Note: the PDK is modified. The flow below ran on ASAP7 with modified .lib files, in which the cells' delays, pin capacitances and power were randomly rescaled. The results are therefore not those of the original ASAP7. The other PDK files (.lef, .gds, wire RC) are unchanged.

<file path="src/rtl/gate_bist_pkg.sv">
// Shared types and constants for the gate BIST controller.
// Truth tables are indexed by the input vector {b, a}, so TRUTH[v] is the expected output.
package gate_bist_pkg;

  typedef enum logic [1:0] {
    IDLE   = 2'd0,
    SETTLE = 2'd1,
    SAMPLE = 2'd2,
    DONE   = 2'd3
  } state_t;

  localparam int SETTLE_W = 4;

  localparam logic [3:0] TRUTH_AND  = 4'b1000;
  localparam logic [3:0] TRUTH_OR   = 4'b1110;
  localparam logic [3:0] TRUTH_XOR  = 4'b0110;
  localparam logic [3:0] TRUTH_NAND = 4'b0111;
  localparam logic [3:0] TRUTH_NOR  = 4'b0001;

endpackage

</file>
<file path="src/rtl/gate_bist_seq.sv">
// Vector counter and settle timer for the gate BIST controller.
// The timer counts only while run is high; step moves on to the next vector and rearms the timer.
module gate_bist_seq
  import gate_bist_pkg::*;
#(
  parameter int N_INPUTS      = 2,
  parameter int SETTLE_CYCLES = 2
) (
  input  logic                clk,
  input  logic                rst_n,
  input  logic                clear,
  input  logic                run,
  input  logic                step,
  output logic [N_INPUTS-1:0] vec,
  output logic                sample_strobe,
  output logic                last
);

  logic [SETTLE_W-1:0] cnt;

  always_ff @(posedge clk or negedge rst_n) begin
    if (!rst_n) begin
      vec <= '0;
      cnt <= '0;
    end else if (clear) begin
      vec <= '0;
      cnt <= '0;
    end else if (step) begin
      vec <= vec + 1'b1;
      cnt <= '0;
    end else if (run) begin
      cnt <= cnt + 1'b1;
    end
  end

  assign sample_strobe = run && (cnt == SETTLE_W'(SETTLE_CYCLES - 1));
  assign last          = &vec;

endmodule

</file>
<file path="src/rtl/gate_bist.sv">
// Self-test controller for a basic gate: walks all input vectors, samples the gate after a
// settle delay, and reports mismatch count, first failing vector and an overall pass flag.
module gate_bist
  import gate_bist_pkg::*;
#(
  parameter int                         N_INPUTS      = 2,
  parameter int                         SETTLE_CYCLES = 2,
  parameter logic [2**N_INPUTS-1:0]     TRUTH         = TRUTH_AND
) (
  input  logic                clk,
  input  logic                rst_n,
  input  logic                start,
  output logic [N_INPUTS-1:0] dut_in,
  input  logic                dut_out,
  output logic                busy,
  output logic                done,
  output logic                pass,
  output logic [N_INPUTS:0]   fail_cnt,
  output logic [N_INPUTS-1:0] fail_vec
);

  state_t              state;
  logic                clear;
  logic                run;
  logic                step;
  logic                sample_strobe;
  logic                last;
  logic                mismatch;
  logic [N_INPUTS-1:0] vec;

  assign clear = start && ((state == IDLE) || (state == DONE));
  assign run   = (state == SETTLE);
  assign step  = (state == SAMPLE) && !last;

  gate_bist_seq #(
    .N_INPUTS      (N_INPUTS),
    .SETTLE_CYCLES (SETTLE_CYCLES)
  ) u_seq (
    .clk           (clk),
    .rst_n         (rst_n),
    .clear         (clear),
    .run           (run),
    .step          (step),
    .vec           (vec),
    .sample_strobe (sample_strobe),
    .last          (last)
  );

  assign dut_in = vec;

  // Case inequality so an unknown gate output is reported as a failure in simulation.
  assign mismatch = (dut_out !== TRUTH[vec]);

  // A nonzero fail count doubles as the first-failure flag: it never returns to zero mid-run.
  always_ff @(posedge clk or negedge rst_n) begin
    if (!rst_n) begin
      state    <= IDLE;
      busy     <= 1'b0;
      done     <= 1'b0;
      pass     <= 1'b0;
      fail_cnt <= '0;
      fail_vec <= '0;
    end else begin
      case (state)
        IDLE, DONE: begin
          if (start) begin
            state    <= SETTLE;
            busy     <= 1'b1;
            done     <= 1'b0;
            pass     <= 1'b0;
            fail_cnt <= '0;
            fail_vec <= '0;
          end
        end
        SETTLE: begin
          if (sample_strobe) state <= SAMPLE;
        end
        SAMPLE: begin
          if (mismatch) begin
            if (fail_cnt != '1) fail_cnt <= fail_cnt + 1'b1;
            if (fail_cnt == '0) fail_vec <= vec;
          end
          if (last) begin
            state <= DONE;
            busy  <= 1'b0;
            done  <= 1'b1;
            pass  <= (fail_cnt == '0) && !mismatch;
          end else begin
            state <= SETTLE;
          end
        end
        default: state <= IDLE;
      endcase
    end
  end

endmodule

</file>
<file path="config.mk">
export PLATFORM = asap7
export DESIGN_NAME = gate_bist
export DESIGN_NICKNAME = d
export VERILOG_FILES = /design/src/rtl/gate_bist_pkg.sv /design/src/rtl/gate_bist_seq.sv /design/src/rtl/gate_bist.sv
export SDC_FILE = /design/constraint.sdc
export NUM_CORES = 1
export LEC_CHECK = 0
export CAP_MARGIN = 40
export CORE_ASPECT_RATIO = 0.75
export CORE_MARGIN = 1
export CORE_UTILIZATION = 35
export CORNER = TC
export CTS_BUF_LIST = BUFx4_ASAP7_75t_R BUFx8_ASAP7_75t_R
export CTS_CLUSTER_DIAMETER = 8
export DETAILED_ROUTE_END_ITERATION = 12
export DONT_BUFFER_PORTS = 1
export HOLD_SLACK_MARGIN = 15.0
export PLACE_DENSITY = 0.56
export SYNTH_ARGS = -nofsm -noshare
export SYNTH_HDL_FRONTEND = slang
export SYNTH_SLANG_ARGS = --single-unit
export TC_NLDM_LIB_FILES = /design/modified/asap7sc7p5t_AO_RVT_TT_nldm_211120.lib /design/modified/asap7sc7p5t_INVBUF_RVT_TT_nldm_220122.lib /design/modified/asap7sc7p5t_OA_RVT_TT_nldm_211120.lib /design/modified/asap7sc7p5t_SIMPLE_RVT_TT_nldm_211120.lib /design/modified/asap7sc7p5t_SEQ_RVT_TT_nldm_220123.lib
</file>
<file path="constraint.sdc">
# times in ps, capacitances in fF
create_clock -name clk -period 241 [get_ports clk]
set_input_delay 24.1 -clock clk [delete_from_list [all_inputs] [get_ports clk]]
set_output_delay 24.1 -clock clk [all_outputs]
set_load 2 [all_outputs]
</file>
<file path="asap7_excerpts/config.mk">
# From asap7/config.mk (excerpt)
# The design's config.mk overrides what is set with ?=.
export DONT_USE_CELLS          = *x1p*_ASAP7* *xp*_ASAP7*
export DONT_USE_CELLS          += SDF* ICG*
export IO_PLACER_H             ?= M4
export IO_PLACER_V             ?= M5
export PLACE_DENSITY ?= 0.60
export MIN_ROUTING_LAYER       ?= M2
export MIN_CLK_ROUTING_LAYER   ?= M4
export MAX_ROUTING_LAYER       ?= M7
</file>
<file path="asap7_excerpts/tech.lef">
# From asap7/lef/asap7_tech_1x_201209.lef (excerpt)
LAYER M2
  TYPE ROUTING ;
  DIRECTION HORIZONTAL ;
  WIDTH 0.018 ;
  PITCH 0.045 0.036 ;
END M2
LAYER M3
  TYPE ROUTING ;
  DIRECTION VERTICAL ;
  PITCH 0.036 ;
  WIDTH 0.018 ;
END M3
LAYER M4
  TYPE ROUTING ;
  DIRECTION HORIZONTAL ;
  PITCH 0.048 ;
  WIDTH 0.024 ;
END M4
LAYER M5
  TYPE ROUTING ;
  DIRECTION VERTICAL ;
  PITCH 0.048 ;
  WIDTH 0.024 ;
END M5
LAYER M6
  TYPE ROUTING ;
  DIRECTION HORIZONTAL ;
  PITCH 0.064 ;
  WIDTH 0.032 ;
END M6
LAYER M7
  TYPE ROUTING ;
  DIRECTION VERTICAL ;
  PITCH 0.064 ;
  WIDTH 0.032 ;
  TYPE ROUTING ;
  DIRECTION VERTICAL ;
END M7
# From asap7/lef/asap7sc7p5t_28_R_1x_220121a.lef (excerpt)
SITE asap7sc7p5t
  CLASS CORE ;
  SIZE 0.054 BY 0.270 ;
END asap7sc7p5t
</file>
<file path="asap7_excerpts/setRC.tcl">
# From asap7/setRC.tcl (excerpt)
# Resistance in kohm and capacitance in fF, per um of wire. Final timing uses extracted values instead.
set_layer_rc -layer M2 -resistance 4.62311E-02 -capacitance 1.84542E-01
set_layer_rc -layer M3 -resistance 3.63251E-02 -capacitance 1.53955E-01
set_layer_rc -layer M4 -resistance 2.03083E-02 -capacitance 1.89434E-01
set_layer_rc -layer M5 -resistance 1.93005E-02 -capacitance 1.71593E-01
set_layer_rc -layer M6 -resistance 1.18619E-02 -capacitance 1.76146E-01
set_layer_rc -layer M7 -resistance 1.25311E-02 -capacitance 1.47030E-01
set_wire_rc -signal -resistance 3.23151E-02 -capacitance 1.73323E-01
set_wire_rc -clock -resistance 5.13971E-02 -capacitance 1.44549E-01
</file>
<file path="asap7_excerpts/modified/cells.lib">
/* Modified .lib (not the original ASAP7 values) */
/* Excerpt of the modified library that the flow read. It holds, for a selection of cell families,
   the type with the most total area after synthesis (run 1). Some cells of the worst setup path
   after synthesis (run 1) are included. Delay tables are given for some arcs of that path, cut to
   the rows and columns near its slews and loads. Where several tables fit an arc's edges, the
   slowest sets its delay; tables that set no delay on this path are left out. Further tables are
   examples, with their first few index points only. Units and nominal conditions, the same in each
   file, are given once. Other cells, attributes and tables are omitted. */
/* /design/modified/asap7sc7p5t_AO_RVT_TT_nldm_211120.lib (modified) */
library (asap7sc7p5t_AO_RVT_TT_nldm_211120) {
  delay_model : table_lookup;
  capacitive_load_unit (1,ff);
  leakage_power_unit : "1pW";
  time_unit : "1ps";
  voltage_unit : "1V";
  input_threshold_pct_fall : 50;
  input_threshold_pct_rise : 50;
  nom_voltage : 0.7;
  output_threshold_pct_fall : 50;
  output_threshold_pct_rise : 50;
  slew_lower_threshold_pct_fall : 10;
  slew_lower_threshold_pct_rise : 10;
  slew_upper_threshold_pct_fall : 90;
  slew_upper_threshold_pct_rise : 90;
  lu_table_template (delay_template_7x7_x1) {
    variable_1 : input_net_transition;
    variable_2 : total_output_net_capacitance;
  }
  power_lut_template (power_template_7x7_x1) {
    variable_1 : input_transition_time;
    variable_2 : total_output_net_capacitance;
  }
  cell (AO21x1_ASAP7_75t_R) {
    area : 0.08748;
    leakage_power () {
      value : 209.906;
    }
    pin (Y) {
      direction : output;
      function : "(A1 * A2) + (B)";
      timing () {
        related_pin : "A1";
        timing_sense : positive_unate;
        timing_type : combinational;
        cell_rise (delay_template_7x7_x1) {
          index_1 ("5, 10");
          index_2 ("0.72, 1.44, 2.88");
          values ( \
            "11.7799, 14.092, 18.2934", \
            "12.5627, 14.8737, 19.0711" \
          );
        }
      }
      internal_power () {
        related_pin : "B";
        when : "(!A1 * !A2)";
        rise_power (power_template_7x7_x1) {
          index_1 ("5, 10, 20");
          index_2 ("0.72, 1.44, 2.88");
          values ( \
            "0.131394, 0.136664, 0.140979", \
            "0.125986, 0.130958, 0.135431", \
            "0.120687, 0.124878, 0.130523" \
          );
        }
      }
    }
    pin (A1) {
      direction : input;
      capacitance : 0.572706;
    }
    pin (A2) {
      direction : input;
      capacitance : 0.587121;
    }
    pin (B) {
      direction : input;
      capacitance : 0.587859;
    }
  }
}
/* /design/modified/asap7sc7p5t_INVBUF_RVT_TT_nldm_220122.lib (modified) */
library (asap7sc7p5t_INVBUF_RVT_TT_nldm_211120) {
  lu_table_template (delay_template_7x7_x1) {
    variable_1 : input_net_transition;
    variable_2 : total_output_net_capacitance;
  }
  cell (BUFx2_ASAP7_75t_R) {
    area : 0.0729;
    leakage_power () {
      value : 246.931;
    }
    pin (Y) {
      direction : output;
      function : "A";
      timing () {
        related_pin : "A";
        timing_sense : positive_unate;
        timing_type : combinational;
        cell_rise (delay_template_7x7_x1) {
          index_1 ("5, 10");
          index_2 ("1.44, 2.88, 5.76");
          values ( \
            "10.6262, 12.7067, 16.4557", \
            "11.7417, 13.7784, 17.5962" \
          );
        }
      }
    }
    pin (A) {
      direction : input;
      capacitance : 0.416738;
    }
  }
  cell (INVx1_ASAP7_75t_R) {
    area : 0.04374;
    leakage_power () {
      value : 117.154;
    }
    pin (Y) {
      direction : output;
      function : "!A";
      timing () {
        related_pin : "A";
        timing_sense : negative_unate;
        timing_type : combinational;
        cell_rise (delay_template_7x7_x1) {
          index_1 ("5, 10, 20");
          index_2 ("0.72, 1.44, 2.88");
          values ( \
            "4.69686, 6.69205, 10.5913", \
            "5.91556, 7.89881, 11.7728", \
            "7.88338, 10.3826, 14.3919" \
          );
        }
      }
    }
    pin (A) {
      direction : input;
      capacitance : 0.477345;
    }
  }
}
/* /design/modified/asap7sc7p5t_OA_RVT_TT_nldm_211120.lib (modified) */
library (asap7sc7p5t_OA_RVT_TT_nldm_211120) {
  lu_table_template (delay_template_7x7_x1) {
    variable_1 : input_net_transition;
    variable_2 : total_output_net_capacitance;
  }
  cell (OA211x2_ASAP7_75t_R) {
    area : 0.11664;
    pin (Y) {
      direction : output;
      function : "(A1 * B * C) + (A2 * B * C)";
      timing () {
        related_pin : "C";
        timing_sense : positive_unate;
        timing_type : combinational;
        when : "(A1 * A2 * B)";
        cell_fall (delay_template_7x7_x1) {
          index_1 ("20, 40, 80");
          index_2 ("1.44, 2.88, 5.76");
          values ( \
            "34.5253, 37.866, 43.1224", \
            "40.8147, 44.1505, 49.4391", \
            "52.5549, 55.945, 61.243" \
          );
        }
      }
    }
    pin (A1) {
      direction : input;
      capacitance : 0.42464;
    }
    pin (A2) {
      direction : input;
      capacitance : 0.44971;
    }
    pin (B) {
      direction : input;
      capacitance : 0.342616;
    }
    pin (C) {
      direction : input;
      capacitance : 0.351875;
    }
  }
  cell (OA21x2_ASAP7_75t_R) {
    area : 0.10206;
    leakage_power () {
      value : 204.495;
    }
    pin (Y) {
      direction : output;
      function : "(A1 * B) + (A2 * B)";
      timing () {
        related_pin : "A1";
        timing_sense : positive_unate;
        timing_type : combinational;
        cell_fall (delay_template_7x7_x1) {
          index_1 ("40, 80");
          index_2 ("1.44, 2.88, 5.76");
          values ( \
            "26.4358, 29.3032, 34.0502", \
            "32.0621, 35.1122, 40.0193" \
          );
        }
      }
    }
    pin (A1) {
      direction : input;
      capacitance : 0.482575;
    }
    pin (A2) {
      direction : input;
      capacitance : 0.508855;
    }
    pin (B) {
      direction : input;
      capacitance : 0.498209;
    }
  }
  cell (OAI21x1_ASAP7_75t_R) {
    area : 0.11664;
    pin (Y) {
      direction : output;
      function : "(!A1 * !A2) + (!B)";
      timing () {
        related_pin : "A2";
        timing_sense : negative_unate;
        timing_type : combinational;
        cell_rise (delay_template_7x7_x1) {
          index_1 ("10, 20, 40");
          index_2 ("0.72, 1.44");
          values ( \
            "9.58654, 11.9186", \
            "11.6098, 14.1111", \
            "14.5721, 17.5578" \
          );
        }
      }
    }
    pin (A1) {
      direction : input;
      capacitance : 0.967788;
    }
    pin (A2) {
      direction : input;
      capacitance : 0.828672;
    }
    pin (B) {
      direction : input;
      capacitance : 1.0881;
    }
  }
}
/* /design/modified/asap7sc7p5t_SIMPLE_RVT_TT_nldm_211120.lib (modified) */
library (asap7sc7p5t_SIMPLE_RVT_TT_nldm_211120) {
  lu_table_template (delay_template_7x7_x1) {
    variable_1 : input_net_transition;
    variable_2 : total_output_net_capacitance;
  }
  power_lut_template (power_template_7x7_x1) {
    variable_1 : input_transition_time;
    variable_2 : total_output_net_capacitance;
  }
  cell (AND3x1_ASAP7_75t_R) {
    area : 0.08748;
    leakage_power () {
      value : 116.882;
    }
    pin (Y) {
      direction : output;
      function : "(A * B * C)";
      timing () {
        related_pin : "A";
        timing_sense : positive_unate;
        timing_type : combinational;
        cell_rise (delay_template_7x7_x1) {
          index_1 ("5, 10, 20");
          index_2 ("0.72, 1.44");
          values ( \
            "13.58, 15.9251", \
            "14.3834, 16.7578", \
            "16.1604, 18.4665" \
          );
        }
      }
    }
    pin (A) {
      direction : input;
      capacitance : 0.566165;
    }
    pin (B) {
      direction : input;
      capacitance : 0.530894;
    }
    pin (C) {
      direction : input;
      capacitance : 0.530198;
    }
  }
  cell (NAND2x1_ASAP7_75t_R) {
    area : 0.08748;
    leakage_power () {
      value : 146.889;
    }
    pin (Y) {
      direction : output;
      function : "(!A) + (!B)";
      timing () {
        related_pin : "A";
        timing_sense : negative_unate;
        timing_type : combinational;
        cell_rise (delay_template_7x7_x1) {
          index_1 ("5, 10, 20");
          index_2 ("0.72, 1.44");
          values ( \
            "7.67905, 9.87256", \
            "8.94845, 11.214", \
            "11.6555, 13.8783" \
          );
        }
      }
    }
    pin (A) {
      direction : input;
      capacitance : 0.930772;
    }
    pin (B) {
      direction : input;
      capacitance : 0.930911;
    }
  }
  cell (NOR2x1_ASAP7_75t_R) {
    area : 0.08748;
    leakage_power () {
      value : 153.457;
    }
    pin (Y) {
      direction : output;
      function : "(!A * !B)";
      timing () {
        related_pin : "A";
        timing_sense : negative_unate;
        timing_type : combinational;
        cell_rise (delay_template_7x7_x1) {
          index_1 ("5, 10");
          index_2 ("0.72, 1.44");
          values ( \
            "9.4011, 12.243", \
            "10.9242, 13.7885" \
          );
        }
      }
    }
    pin (A) {
      direction : input;
      capacitance : 1.0314;
    }
    pin (B) {
      direction : input;
      capacitance : 1.0477;
    }
  }
  cell (OR4x1_ASAP7_75t_R) {
    area : 0.10206;
    leakage_power () {
      value : 207.855;
    }
    pin (Y) {
      direction : output;
      function : "(A) + (B) + (C) + (D)";
      timing () {
        related_pin : "C";
        timing_sense : positive_unate;
        timing_type : combinational;
        cell_fall (delay_template_7x7_x1) {
          index_1 ("5, 10");
          index_2 ("0.72, 1.44, 2.88, 5.76");
          values ( \
            "40.2899, 44.8414, 52.2515, 64.6096", \
            "41.4648, 46.0239, 53.4236, 65.7824" \
          );
        }
      }
      internal_power () {
        related_pin : "D";
        rise_power (power_template_7x7_x1) {
          index_1 ("5, 10, 20");
          index_2 ("0.72, 1.44");
          values ( \
            "0.1972, 0.205314", \
            "0.190897, 0.198623", \
            "0.182757, 0.188373" \
          );
        }
      }
    }
    pin (A) {
      direction : input;
      capacitance : 0.465016;
    }
    pin (B) {
      direction : input;
      capacitance : 0.430447;
    }
    pin (C) {
      direction : input;
      capacitance : 0.427266;
    }
    pin (D) {
      direction : input;
      capacitance : 0.442441;
    }
  }
  cell (TIEHIx1_ASAP7_75t_R) {
    area : 0.04374;
    leakage_power () {
      value : 1.12235;
    }
    pin (H) {
      direction : output;
      function : "1";
    }
  }
  cell (XOR2x2_ASAP7_75t_R) {
    area : 0.16038;
    leakage_power () {
      value : 476.197;
    }
    pin (Y) {
      direction : output;
      function : "(A * !B) + (!A * B)";
      timing () {
        related_pin : "A";
        timing_sense : positive_unate;
        timing_type : combinational;
        when : "!B";
        cell_rise (delay_template_7x7_x1) {
          index_1 ("5, 10");
          index_2 ("1.44, 2.88");
          values ( \
            "15.2302, 17.8132", \
            "16.0278, 18.609" \
          );
        }
      }
    }
    pin (A) {
      direction : input;
      capacitance : 0.773503;
    }
    pin (B) {
      direction : input;
      capacitance : 0.816506;
    }
  }
}
/* /design/modified/asap7sc7p5t_SEQ_RVT_TT_nldm_220123.lib (modified) */
library (asap7sc7p5t_SEQ_RVT_TT_nldm_220123) {
  lu_table_template (delay_template_7x7) {
    variable_1 : input_net_transition;
    variable_2 : total_output_net_capacitance;
  }
  power_lut_template (passive_power_template_7x1) {
    variable_1 : input_transition_time;
  }
  cell (DFFASRHQNx1_ASAP7_75t_R) {
    area : 0.37908;
    leakage_power () {
      value : 646.363;
    }
    pin (QN) {
      direction : output;
      function : "IQN";
      timing () {
        related_pin : "CLK";
        timing_sense : non_unate;
        timing_type : rising_edge;
        cell_fall (delay_template_7x7) {
          index_1 ("5, 10");
          index_2 ("1.44, 2.88, 5.76");
          values ( \
            "58.133, 67.2161, 80.6453", \
            "59.8579, 68.9454, 82.3745" \
          );
        }
      }
    }
    pin (CLK) {
      direction : input;
      capacitance : 0.41198;
      internal_power () {
        when : "(!D * !RESETN * !SETN * !QN)";
        rise_power (passive_power_template_7x1) {
          index_1 ("5, 10");
          values ( \
            "0.291045, 0.287878" \
          );
        }
      }
    }
    pin (D) {
      direction : input;
      capacitance : 0.499894;
    }
    pin (RESETN) {
      direction : input;
      capacitance : 0.658413;
    }
    pin (SETN) {
      direction : input;
      capacitance : 0.960711;
    }
    ff (IQN,IQNN) {
      clear : "!SETN";
      clocked_on : "CLK";
      next_state : "!D";
      preset : "!RESETN";
    }
  }
}
</file>
# results with the modified .lib
The excerpt's cells in the synthesized netlist (run 1)
{"cell": "DFFASRHQNx1", "count": 16, "area_um2": 6.065}
{"cell": "OR4x1", "count": 8, "area_um2": 0.816}
{"cell": "AO21x1", "count": 9, "area_um2": 0.787}
{"cell": "INVx1", "count": 17, "area_um2": 0.744}
{"cell": "AND3x1", "count": 8, "area_um2": 0.700}
{"cell": "NOR2x1", "count": 6, "area_um2": 0.525}
{"cell": "OA21x2", "count": 5, "area_um2": 0.510}
{"cell": "OA211x2", "count": 4, "area_um2": 0.467}
{"cell": "OAI21x1", "count": 4, "area_um2": 0.467}
{"cell": "BUFx2", "count": 4, "area_um2": 0.292}
{"cell": "NAND2x1", "count": 2, "area_um2": 0.175}
{"cell": "XOR2x2", "count": 1, "area_um2": 0.160}
{"cell": "TIEHIx1", "count": 1, "area_um2": 0.044}
{"cell": "other types (12)", "count": 23, "area_um2": 2.814}
{"cell": "total", "count": 108, "area_um2": 14.565}

Worst setup path after synthesis (run 1), arc by arc
Ideal clock, no wire load.
{"block": "synth_path_start", "path_type": "register -> register", "launch_clock_arrival_ps": 0.0}
{"cell": "DFFASRHQNx1", "arc": "CLK to QN", "edges": "rise to fall", "input_transition_ps": 0.0, "fanout": 5, "output_load_fF": 3.17, "cell_delay_ps": 66.8, "out_arrival_ps": 66.8}
{"cell": "OA21x2", "arc": "A1 to Y", "edges": "fall to fall", "input_transition_ps": 40.0, "fanout": 2, "output_load_fF": 1.46, "cell_delay_ps": 26.5, "out_arrival_ps": 93.3}
{"cell": "OR4x1", "arc": "C to Y", "edges": "fall to fall", "input_transition_ps": 9.9, "fanout": 3, "output_load_fF": 1.77, "cell_delay_ps": 47.7, "out_arrival_ps": 141.0}
{"cell": "OA211x2", "arc": "C to Y", "edges": "fall to fall", "input_transition_ps": 24.0, "fanout": 2, "output_load_fF": 1.66, "cell_delay_ps": 36.3, "out_arrival_ps": 177.3}
{"cell": "OAI21x1", "arc": "A2 to Y", "edges": "fall to rise", "input_transition_ps": 13.4, "fanout": 1, "output_load_fF": 0.50, "cell_delay_ps": 9.5, "out_arrival_ps": 186.8}
{"block": "synth_capture", "t_arrival_ps": 186.8, "required_ps": 218.0, "slack_ps": 31.2}

# results with the modified .lib
==> results of run 1 <==
path summary, 6_finish.rpt:
kind                                           from                       end  slack [ps]  depth (start not counted)
min in group clk                              start  u_seq.cnt[0]$_DFFE_PN0P_          16                          2
setup / recovery           u_seq.vec[0]$_DFFE_PN0P_   fail_cnt[0]$_DFFE_PN0P_          27                          5
hold / removal                                rst_n   fail_vec[1]$_DFFE_PN0P_          15                          4
max in group asynchronous                     rst_n  u_seq.cnt[0]$_DFFE_PN0P_         212                          4
setup reg to reg           u_seq.vec[0]$_DFFE_PN0P_   fail_cnt[0]$_DFFE_PN0P_          27                          5
hold reg to reg                    busy$_DFFE_PN0P_          busy$_DFFE_PN0P_          54                          1
worst max-delay path: cells and delay by family, from the launching register on:
family                 cells  cell delay (ps)
buffers and inverters      1               14
and+or+nand+nor            1               44
AOI/OAI and AO/OA          3               74
DFF                        1               76
cell usage in the layout, fill, tap and decap left out, types with 4 or more instances in the layout:
cell          n
OA21x2        5
DFFASRHQNx1  16
NOR2x1        6
AO21x1        9
OR3x1         4
TIEHIx1      16
BUFx2         5
AND3x1        8
OAI21x1       4
INVx1        17
BUFx3         4
OR4x1         8
OA211x2       4
layer usage:
layer / track usage, % / up-vias
M1: - / 399
M2: 14.8 / 572
M3: 8.09 / 49
M4: 2.65 / 10
M5: 0.903 / 0
M6: 0 / 0
M7: 0 / -
power by group:
part | total [uW] | switching (uW) | internal, uW
clock network | 50.7 | 20.8 | 29.9
logic | 218 | 92.3 | 125
registers | 122 | 21.5 | 100
registers in the layout, indices dropped and copies added (netlist names):
name	cells
fail_cnt	3
busy	1
u_seq.cnt	4
fail_vec	2
state	2
u_seq.vec	2
done	1
pass	1
logic make-up (layout without fill, tap and decap cells):
logic type             count (synthesis)  count (layout)
buffers and inverters                 23              29
flip-flops                            16              16
XOR/XNOR                               1               1
AND/OR/NAND/NOR                       39              39
AO/OA/AOI/OAI                         28              28
other                                  1              16
Yosys cell counts, types with 2 or more instances:
master,number,share of area (%)
OR4x1,8,5.6
OAI21x1,4,3.2
OR2x2,3,1.8
BUFx2,4,2.0
AO31x2,2,3.2
OR3x1,4,2.4
AND4x1,2,1.4
NOR3x1,2,2.2
AO21x1,9,5.4
DFFASRHQNx1,16,42
AND2x2,3,1.8
OA21x2,5,3.5
NAND2x1,2,1.2
INVx1,17,5.1
NOR2x1,6,3.6
AOI21x1,2,1.6
AND3x1,8,4.8
OA211x2,4,3.2
final cells by class:
class,count,area [sq um]
Multi-Input combinational cell,68,7.19
Clock buffer,3,0.306
Inverter,17,0.744
Tie cell,16,0.700
Fill cell,205,23.1
Sequential cell,16,6.07
Timing Repair Buffer,9,0.714
Tap cell,40,1.17
metrics by stage:
step	total power (uW)	instance area [sq um]	setup slack, ps
final	390	16.9	27.3
after global routing	406	16.9	22.7
after CTS	393	16.9	28.5
after detailed placement	338	16.2	25.6
after global placement	337	16.2	30.6
after floorplan	323	15.2	31.2
what timing repair did:
action | in CTS | in global routing
setup buffers | 0 | 0
endpoints found under the hold margin | 19 | 0
hold buffers | 5 | 0
endpoints found under the setup margin | 0 | 0
==> metrics.md, run 1 <==
| Metric | Value |
|---|---|
| Status | `finished, final reports clean` |
| Clk_skew | `between 1 and 1.5 ps` |
| Required @ worst endpoint | `around 260 ps` |
| Endpoint type of the worst setup path | `flop` |
| Max incr delay on CP | `roughly 76 ps` |
| GR Overflow Total | `0` |
| Worst skew pair latency | `29 ps` |
| Chip height | `approximately 7.6 um` |
| DRC Markers | `0` |
| RSZ-0062 raised after global routing | `false` |
| Pre-antenna DRT Iters | `2` |
| Chip width | `9.45 um` |
| Vias in the first global route | `between 900 and 1,000` |
| Final hold violation count | `0` |
| Max Fclk | `roughly 4700 MHz` |
| Share of layout cells above drive strength 1 | `24.0%` |
| Clk root buf | `BUFx4` |
| Final wirelength | `just under 300 um` |
| Final min period | `between 200 and 250 ps` |
| Final Setup Violations | `0` |
| Routed WL per cell | `roughly 1.7 um` |
| Area Growth Syn to Fin | `15.9%` |
| CP max stage cell | `DFFASRHQNx1` |
| Cts repair resizes | `0` |
| Mean Syn Cell Area | `about 0.13 sq um` |
| Initial Util | `between 30 and 40%` |
| Largest net degree at the start of global routing | `17` |
| WL M3 | `~120 um` |
| Pwr/cell area | `about 23,000 nW/um^2` |
| Final Cycle Share | `about 90%` |
| DRT M2 WL | `138 um` |
| H-tree Lvls | `1` |
| FP Rows | `20` |
| DP Cell Count | `roughly 160` |
| Most used DFF post-synth | `DFFASRHQNx1` |
| Synth warn | `1` |
| CP Cell Sequence | `OA21x2 > OR4x1 > BUFx3 > OA211x2 > AO21x1` |
| Ys async rst share | `100%` |
| IO Port Bufs | `0` |
| Worst hold margin | `roughly 15 ps` |
| CTS clock-pin slew for the worst setup and hold paths | `approximately 11 ps` |
| Die ar. | `71.7 sq um` |
| First-pass GRT wire length | `slightly below 500 um` |
| Fin util | `42.3%` |
| Maximum fanout along the worst path | `6` |
| Iter 0 DRT Violations | `30` |
| # clock sinks | `16` |
| Gp weighted congestion | `roughly 0.53` |
| Top sig layer | `M5` |
| Post-synthesis sequential area ratio | `around two fifths` |
| Fin nets | `around 140` |
| CTS max path bufs | `2` |
| Worst Tran Pin Value | `52.1 ps` |
| Synth Register Bits | `16` |
| Critical path class | `flop to flop` |
| Worst setup SP type | `flop` |
| Clock buffer count from CTS | `3` |
| Max_slew headroom | `roughly 84%` |
| Compound-Gate Fraction of Synth Area | `22.6%` |
| DRT antenna net count | `0` |
| Routed M4 length | `approximately 27 um` |
| Synth Instances | `108` |
| # IOs | `14` |
| Finished Layout Cells | `169` |
| Worst hold path class | `input pin to async pin` |
| All-layer global routing usage | `about 5.3%` |
| Avg Vias per Cell | `roughly 6.1` |
| Simple-gate area share of the yosys netlist | `between 20% and 30%` |
| VDD IR max | `approximately 6 mV` |
| CTS tree | `done` |
| Final HPWL from detailed placement | `~220 um` |
| Cell Area, Synth | `around 15 sq um` |
| Synth cell types | `25` |
| Maxcap violations | `0` |
| CP arrival | `237 ps` |
| Pleak | `between 0.02 and 0.025 uW` |
| DR vias | `roughly 1,000` |
| Adder-cell area share of the yosys netlist | `0%` |
| Xor-xnor portion of the synthesized cell area | `1.10%` |
| # diodes | `0` |
| Largest family of logic cells by synthesized area | `simple AND/OR/NAND/NOR gates` |
| Setup TNS | `0 ps` |
| Fin. max-slew vios | `0` |
| CORE AREA | `between 30 and 40 sq um` |
(Power assumes the default switching activity.)
==> run 2: changes to the inputs <==
- PLACE_DENSITY: 0.56 -> unset
- RECOVER_POWER: unset -> 100
# results with the modified .lib
==> run 2 against run 1 <==
Effect of this change:
- first-iteration DRC count decreased by 3.3%
- via count increased by 1.7%
- design area is 0.69% lower
- critical path depth is 1 lower
- critical path type unchanged
- critical endpoint is now fail_vec[0]$_DFFE_PN0P_
- largest cell class unchanged
- largest power group unchanged
==> metrics.md, run 2 (synthesized netlist as in run 1, its figures left out) <==
| Metric | Value |
|---|---|
| Post-CTS Setup Repair Bufs | `0 (unchanged)` |
| Initial Util | `36.5% (unchanged)` |
| Final min period | `216 ps (+2.63 ps)` |
| Finished Layout Cells | `168 (-0.59%)` |
| Critical path class | `flop to flop` |
| Final hold violation count | `0 (unchanged)` |
| Required @ worst endpoint | `253 ps (-12 ps)` |
| CORE AREA | `39.9 sq um (unchanged)` |
| Final Cycle Share | `89.8% (+1.1 points)` |
| H-tree Lvls | `1 (unchanged)` |
| Crit path max-delay family | `compound AO/OA/AOI/OAI gates` |
| Maximum fanout along the worst path | `5 (-1)` |
| WP buf/inv | `0 (-1)` |
| WL M3 | `122 um (+3.4%)` |
| IO Port Bufs | `0 (unchanged)` |
| Routed WL per cell | `1.67 um (-2.2%)` |
| CP arrival | `228 ps (-9 ps)` |
| Most frequent cells in the layout | `INVx1, DFFASRHQNx1, TIEHIx1, AO21x1` |
| Pwr/cell area | `22,900 nW/um^2 (-0.66%)` |
| GR Overflow Total | `0 (unchanged)` |
| Final wirelength | `281 um (-2.8%)` |
| Endpoint type of the worst setup path | `flop` |
| Fin. max-slew vios | `0 (unchanged)` |
| Clock buffer count from CTS | `3 (unchanged)` |
| Pleak | `0.0198 uW (-2.1%)` |
| # IOs | `14 (unchanged)` |
| Status | `finished, final reports clean` |
| CTS max path bufs | `2 (unchanged)` |
| Share of layout cells above drive strength 1 | `23.4% (-0.59 points)` |
| CTS clock-pin slew for the worst setup and hold paths | `11 ps (about the same)` |
| R2R depth | `4 (-1)` |
| Clk root buf | `BUFx4` |
| RSZ-0062 raised after global routing | `false` |
| Pre-antenna DRT Iters | `2 (unchanged)` |
| DRT M2 WL | `119 um (-14%)` |
| Worst hold path class | `input pin to async pin` |
| Final Setup Violations | `0 (unchanged)` |
| Iter 0 DRT Violations | `29 (-3.3%)` |
| Vias in the first global route | `960 (+1.6%)` |
| Routed M4 length | `28 um (+3.7%)` |
| First-pass GRT wire length | `465 um (-3.3%)` |
| Setup TNS | `0 ps (unchanged)` |
| Gp weighted congestion | `0.475 (-9.8%)` |
| Worst skew pair latency | `30 ps (about the same)` |
| Cts repair resizes | `0 (unchanged)` |
| Worst Tran Pin Value | `56.8 ps (+4.69 ps)` |
| Area Growth Syn to Fin | `15.1%` |
| VDD IR max | `5.28 mV (-13%)` |
| Die ar. | `71.7 sq um (unchanged)` |
| Final worst-path setup slack | `24.7 ps (-2.63 ps)` |
| Final HPWL from detailed placement | `211 um (-5.2%)` |
| Max incr delay on CP | `73 ps (-3 ps)` |
| FP Rows | `20 (unchanged)` |
| Max_slew headroom | `82.3% (-1.5 points)` |
| Fin nets | `134 (-0.74%)` |
| DRC Markers | `0 (unchanged)` |
| Dpl ws | `22.4 ps (-3.24 ps)` |
| # clock sinks | `16 (unchanged)` |
| Critical Path Stages | `4 (-1)` |
| Worst setup SP type | `flop` |
| Avg Vias per Cell | `6.23 (+2.3%)` |
| All-layer global routing usage | `5.21% (-0.11 points)` |
| Biggest regs | `u_seq.cnt: 4 flops, fail_cnt: 3 flops` |
| CP max stage cell | `DFFASRHQNx1` |
| Biggest register | `u_seq.cnt` |
| Leading cell type in the layout, fill and taps excluded | `INVx1` |
| CTS tree | `done` |
| Maxcap violations | `0 (unchanged)` |
| Chip width | `9.45 um (unchanged)` |
| Chip height | `7.59 um (unchanged)` |
| DRT antenna net count | `0 (unchanged)` |
| CP Cell Sequence | `OA21x2 > OR4x1 > OA211x2 > OAI21x1` |
| DR vias | `1,047 (+1.7%)` |
| Hold_buf cts | `5 (unchanged)` |
| # diodes | `0 (unchanged)` |
| Largest net degree at the start of global routing | `17 (unchanged)` |
| Clk_skew | `1.25 ps (-0.0306 ps)` |
| DP Cell Count | `160 (-0.62%)` |
| Max Fclk | `4620 MHz (-1.2%)` |
| Max reg flops | `4 (unchanged)` |
## run 2: cell types whose count changed in the layout (fill, tap and decap cells not counted), sizes merged
cell and change:
BUF -1
## run 2: final timing paths
check	start	to	slack, ps
worst max-delay path	u_seq.vec[1]$_DFFE_PN0P_	fail_vec[0]$_DFFE_PN0P_	25
worst min-delay path	rst_n	fail_vec[1]$_DFFE_PN0P_	16
worst max register to register	u_seq.vec[1]$_DFFE_PN0P_	fail_vec[0]$_DFFE_PN0P_	25
worst min register to register	fail_vec[1]$_DFFE_PN0P_	fail_vec[1]$_DFFE_PN0P_	52
max in group asynchronous	rst_n	state[0]$_DFFE_PN0P_	213
min in group clk	start	u_seq.cnt[0]$_DFFE_PN0P_	17
## run 2: final cells by class
cell class / count / area [sq um]
inverters: 17 / 0.744
well taps: 40 / 1.17
multi-input cells: 68 / 7.19
fillers: 215 / 23.2
repair buffers: 8 / 0.598
flip-flops and latches: 16 / 6.07
tie cells: 16 / 0.700
clock buffers: 3 / 0.306
## run 2: metal layers
metal | vias up | global-route usage [%] | share of wire, %
M5 | 0 | 1.62 | 3.9
M7 | - | 0 | 0
M3 | 70 | 9.29 | 43
M2 | 563 | 12.4 | 42
M1 | 397 | - | -
M4 | 17 | 2.42 | 10
M6 | 0 | 0 | 0
## run 2: tightest hold or removal path, delay by kind of cell
kind | cells | cell delay, ps
buffers and inverters | 4 | 49
## run 2: power breakdown
group / switching [uW] / internal, uW
Combinational: 92.9 / 121
Sequential: 20.3 / 100
Clock: 20.9 / 29.9
## run 2: metrics by stage
step                      power [uW]  hold slack [ps]  utilization, %  cell area, sq um
final                            385             16.0            42.0              16.8
after global routing             399             16.1            42.0              16.8
after CTS                        388             15.7            42.0              16.8
after detailed placement         334             3.15            40.4              16.1
after global placement           334             3.19            40.4              16.1
after floorplan                  323             2.94               -              15.2
==> run 3: changes to the inputs <==
- REMOVE_ABC_BUFFERS: unset -> 1
# results with the modified .lib
==> run 3 against run 2 <==
Effect of this change:
- combinational power grew 2%
- flip-flop and latch count unchanged
- wire length decreased by 5.7%
- critical endpoint unchanged
- via count down 1.4%
- register-to-register slack is essentially flat
- worst hold slack lost 0.23 ps
- critical path depth unchanged
==> metrics.md, run 3 (synthesized netlist as in run 1, its figures left out) <==
| Metric | Value |
|---|---|
| Status | `finished, final reports clean` |
| Biggest regs | `u_seq.cnt: 4 flops, fail_cnt: 3 flops` |
| Iter 0 DRT Violations | `25 (-14%)` |
| Final Setup Violations | `0 (unchanged)` |
| Initial Util | `36.5% (unchanged)` |
| Required @ worst endpoint | `253 ps (about the same)` |
| Maximum fanout along the worst path | `5 (unchanged)` |
| Reg2Reg Setup Slack | `25 ps (about the same)` |
| CTS tree | `done` |
| CP Cell Sequence | `OA21x2 > OR4x1 > OA211x2 > OAI21x1` |
| # diodes | `0 (unchanged)` |
| Fin. max-slew vios | `0 (unchanged)` |
| Overall power | `388 uW (+0.86%)` |
| Endpoint type of the worst setup path | `flop` |
| Final HPWL from detailed placement | `201 um (-4.4%)` |
| Leading cell type in the layout, fill and taps excluded | `INVx1` |
| DP Cell Count | `161 (+0.63%)` |
| Final wirelength | `265 um (-5.7%)` |
| Pleak | `0.0201 uW (+1.1%)` |
| Max reg flops | `4 (unchanged)` |
| VDD IR max | `4.93 mV (-6.5%)` |
| Area Growth Syn to Fin | `16.1%` |
| Worst hold path class | `input pin to async pin` |
| Max_slew headroom | `84.1% (+1.8 points)` |
| Final hold violation count | `0 (unchanged)` |
| CTS max path bufs | `2 (unchanged)` |
| Critical Path Stages | `4 (unchanged)` |
| Critical path class | `flop to flop` |
| Crit path launch | `u_seq.vec[1]$_DFFE_PN0P_` |
| FF-to-FF Start | `u_seq.vec[1]$_DFFE_PN0P_` |
| Largest net degree at the start of global routing | `17 (unchanged)` |
| Chip width | `9.45 um (unchanged)` |
| Post-CTS Setup Repair Bufs | `0 (unchanged)` |
| Final min period | `216 ps (-0.260 ps)` |
| CP endpoint | `fail_vec[0]$_DFFE_PN0P_` |
| Share of layout cells above drive strength 1 | `24.6% (+1.2 points)` |
| Crit path max-delay family | `compound AO/OA/AOI/OAI gates` |
| Worst Tran Pin Value | `51.0 ps (-5.79 ps)` |
| Worst skew pair latency | `29 ps (about the same)` |
| Vias in the first global route | `945 (-1.6%)` |
| Die ar. | `71.7 sq um (unchanged)` |
| DRT antenna net count | `0 (unchanged)` |
| Placed Area | `16.2 sq um (+0.54%)` |
| Worst hold margin | `15.8 ps (-0.228 ps)` |
| # IOs | `14 (unchanged)` |
| Setup TNS | `0 ps (unchanged)` |
| Finished Layout Cells | `170 (+1.2%)` |
| FP Rows | `20 (unchanged)` |
| CTS clock-pin slew for the worst setup and hold paths | `11 ps (about the same)` |
| Pre-antenna DRT Iters | `2 (unchanged)` |
| Chip height | `7.59 um (unchanged)` |
| Clk_skew | `1.07 ps (-0.182 ps)` |
| GR Overflow Total | `0 (unchanged)` |
| IO Port Bufs | `0 (unchanged)` |
| CP arrival | `228 ps (about the same)` |
| Clk root buf | `BUFx4` |
| WP buf/inv | `0 (unchanged)` |
| Fin nets | `136 (+1.5%)` |
| Avg Vias per Cell | `6.07 (-2.6%)` |
| Gp weighted congestion | `0.474 (about the same)` |
| RSZ-0062 raised after global routing | `false` |
| Critical R2R Capture | `fail_vec[0]$_DFFE_PN0P_` |
| DR vias | `1,032 (-1.4%)` |
| Max incr delay on CP | `73 ps (about the same)` |
| All-layer global routing usage | `4.81% (-0.40 points)` |
| # clock sinks | `16 (unchanged)` |
| Maxcap violations | `0 (unchanged)` |
| Fin area | `16.9 sq um (+0.87%)` |
| Final Cycle Share | `89.6% (-0.11 points)` |
| R2R depth | `4 (unchanged)` |
| Routed WL per cell | `1.56 um (-6.8%)` |
| Max Fclk | `4630 MHz (+0.12%)` |
| Worst setup SP type | `flop` |
| Clock buffer count from CTS | `3 (unchanged)` |
| CP max stage cell | `DFFASRHQNx1` |
| Pwr/cell area | `22,900 nW/um^2 (about the same)` |
| Most frequent cells in the layout | `INVx1, DFFASRHQNx1, TIEHIx1, AO21x1, BUFx2` |
| Fillers | `226 (+5.1%)` |
| Biggest register | `u_seq.cnt` |
| CORE AREA | `39.9 sq um (unchanged)` |
| First-pass GRT wire length | `438 um (-5.8%)` |
| H-tree Lvls | `1 (unchanged)` |
| DRC Markers | `0 (unchanged)` |
run 3: per-layer routing:
| metal | track usage [%] | routed length [um] | vias up |
|---|---|---|---|
| M6 | 0 | 0 | 0 |
| M2 | 11.3 | 109 | 574 |
| M4 | 2.59 | 24 | 11 |
| M1 | - | - | 401 |
| M3 | 8.67 | 123 | 46 |
| M7 | 0 | 0 | - |
| M5 | 1.14 | 7 | 0 |
run 3: worst min path at each step:
stage                     startpoint                        to  slack (ps)  cells past startpoint
after floorplan                rst_n          busy$_DFFE_PN0P_           3                      0
after global placement         rst_n          busy$_DFFE_PN0P_           3                      0
after detailed placement       rst_n          busy$_DFFE_PN0P_           3                      0
after CTS                      start  u_seq.cnt[0]$_DFFE_PN0P_          15                      2
after global routing           rst_n          busy$_DFFE_PN0P_          17                      4
final                          rst_n          busy$_DFFE_PN0P_          16                      4
run 3: metrics by stage:
step	utilization, %	worst slack (ps)
2_1_floorplan	-	11.1
4_1_cts	42.3	25.0
5_1_grt	42.3	19.6
3_3_place_gp	40.6	26.6
3_5_place_dp	40.6	22.3
6_report	42.3	24.9
run 3: layout make-up:
| cell class | instances | area (sq um) | area share (%) |
|---|---|---|---|
| inverter | 17 | 0.744 | 4.40 |
| tap | 40 | 1.17 | 6.90 |
| tie | 16 | 0.700 | 4.14 |
| clock buffer | 3 | 0.306 | 1.81 |
| sequential | 16 | 6.07 | 35.9 |
| multi-input combinational | 68 | 7.19 | 42.5 |
| timing repair buffer | 10 | 0.744 | 4.40 |
run 3: worst reg2reg max path, delay by kind of cell, from the launching register on:
family / cells / stage delay [ps]
AOI/OAI and AO/OA: 3 / 76
and+or+nand+nor: 1 / 50
DFF: 1 / 73
run 3: repair_timing:
action,4_1_cts,5_1_grt
hold buffers,5,1
endpoints found under the hold margin,19,1
gates resized for setup,0,0
run 3: where the power goes:
group	internal (uW)	switching, uW	total [uW]
clock	29.9	21.1	51.0
combinational	124	93.3	218
sequential	100	19.3	119
total	254	134	388
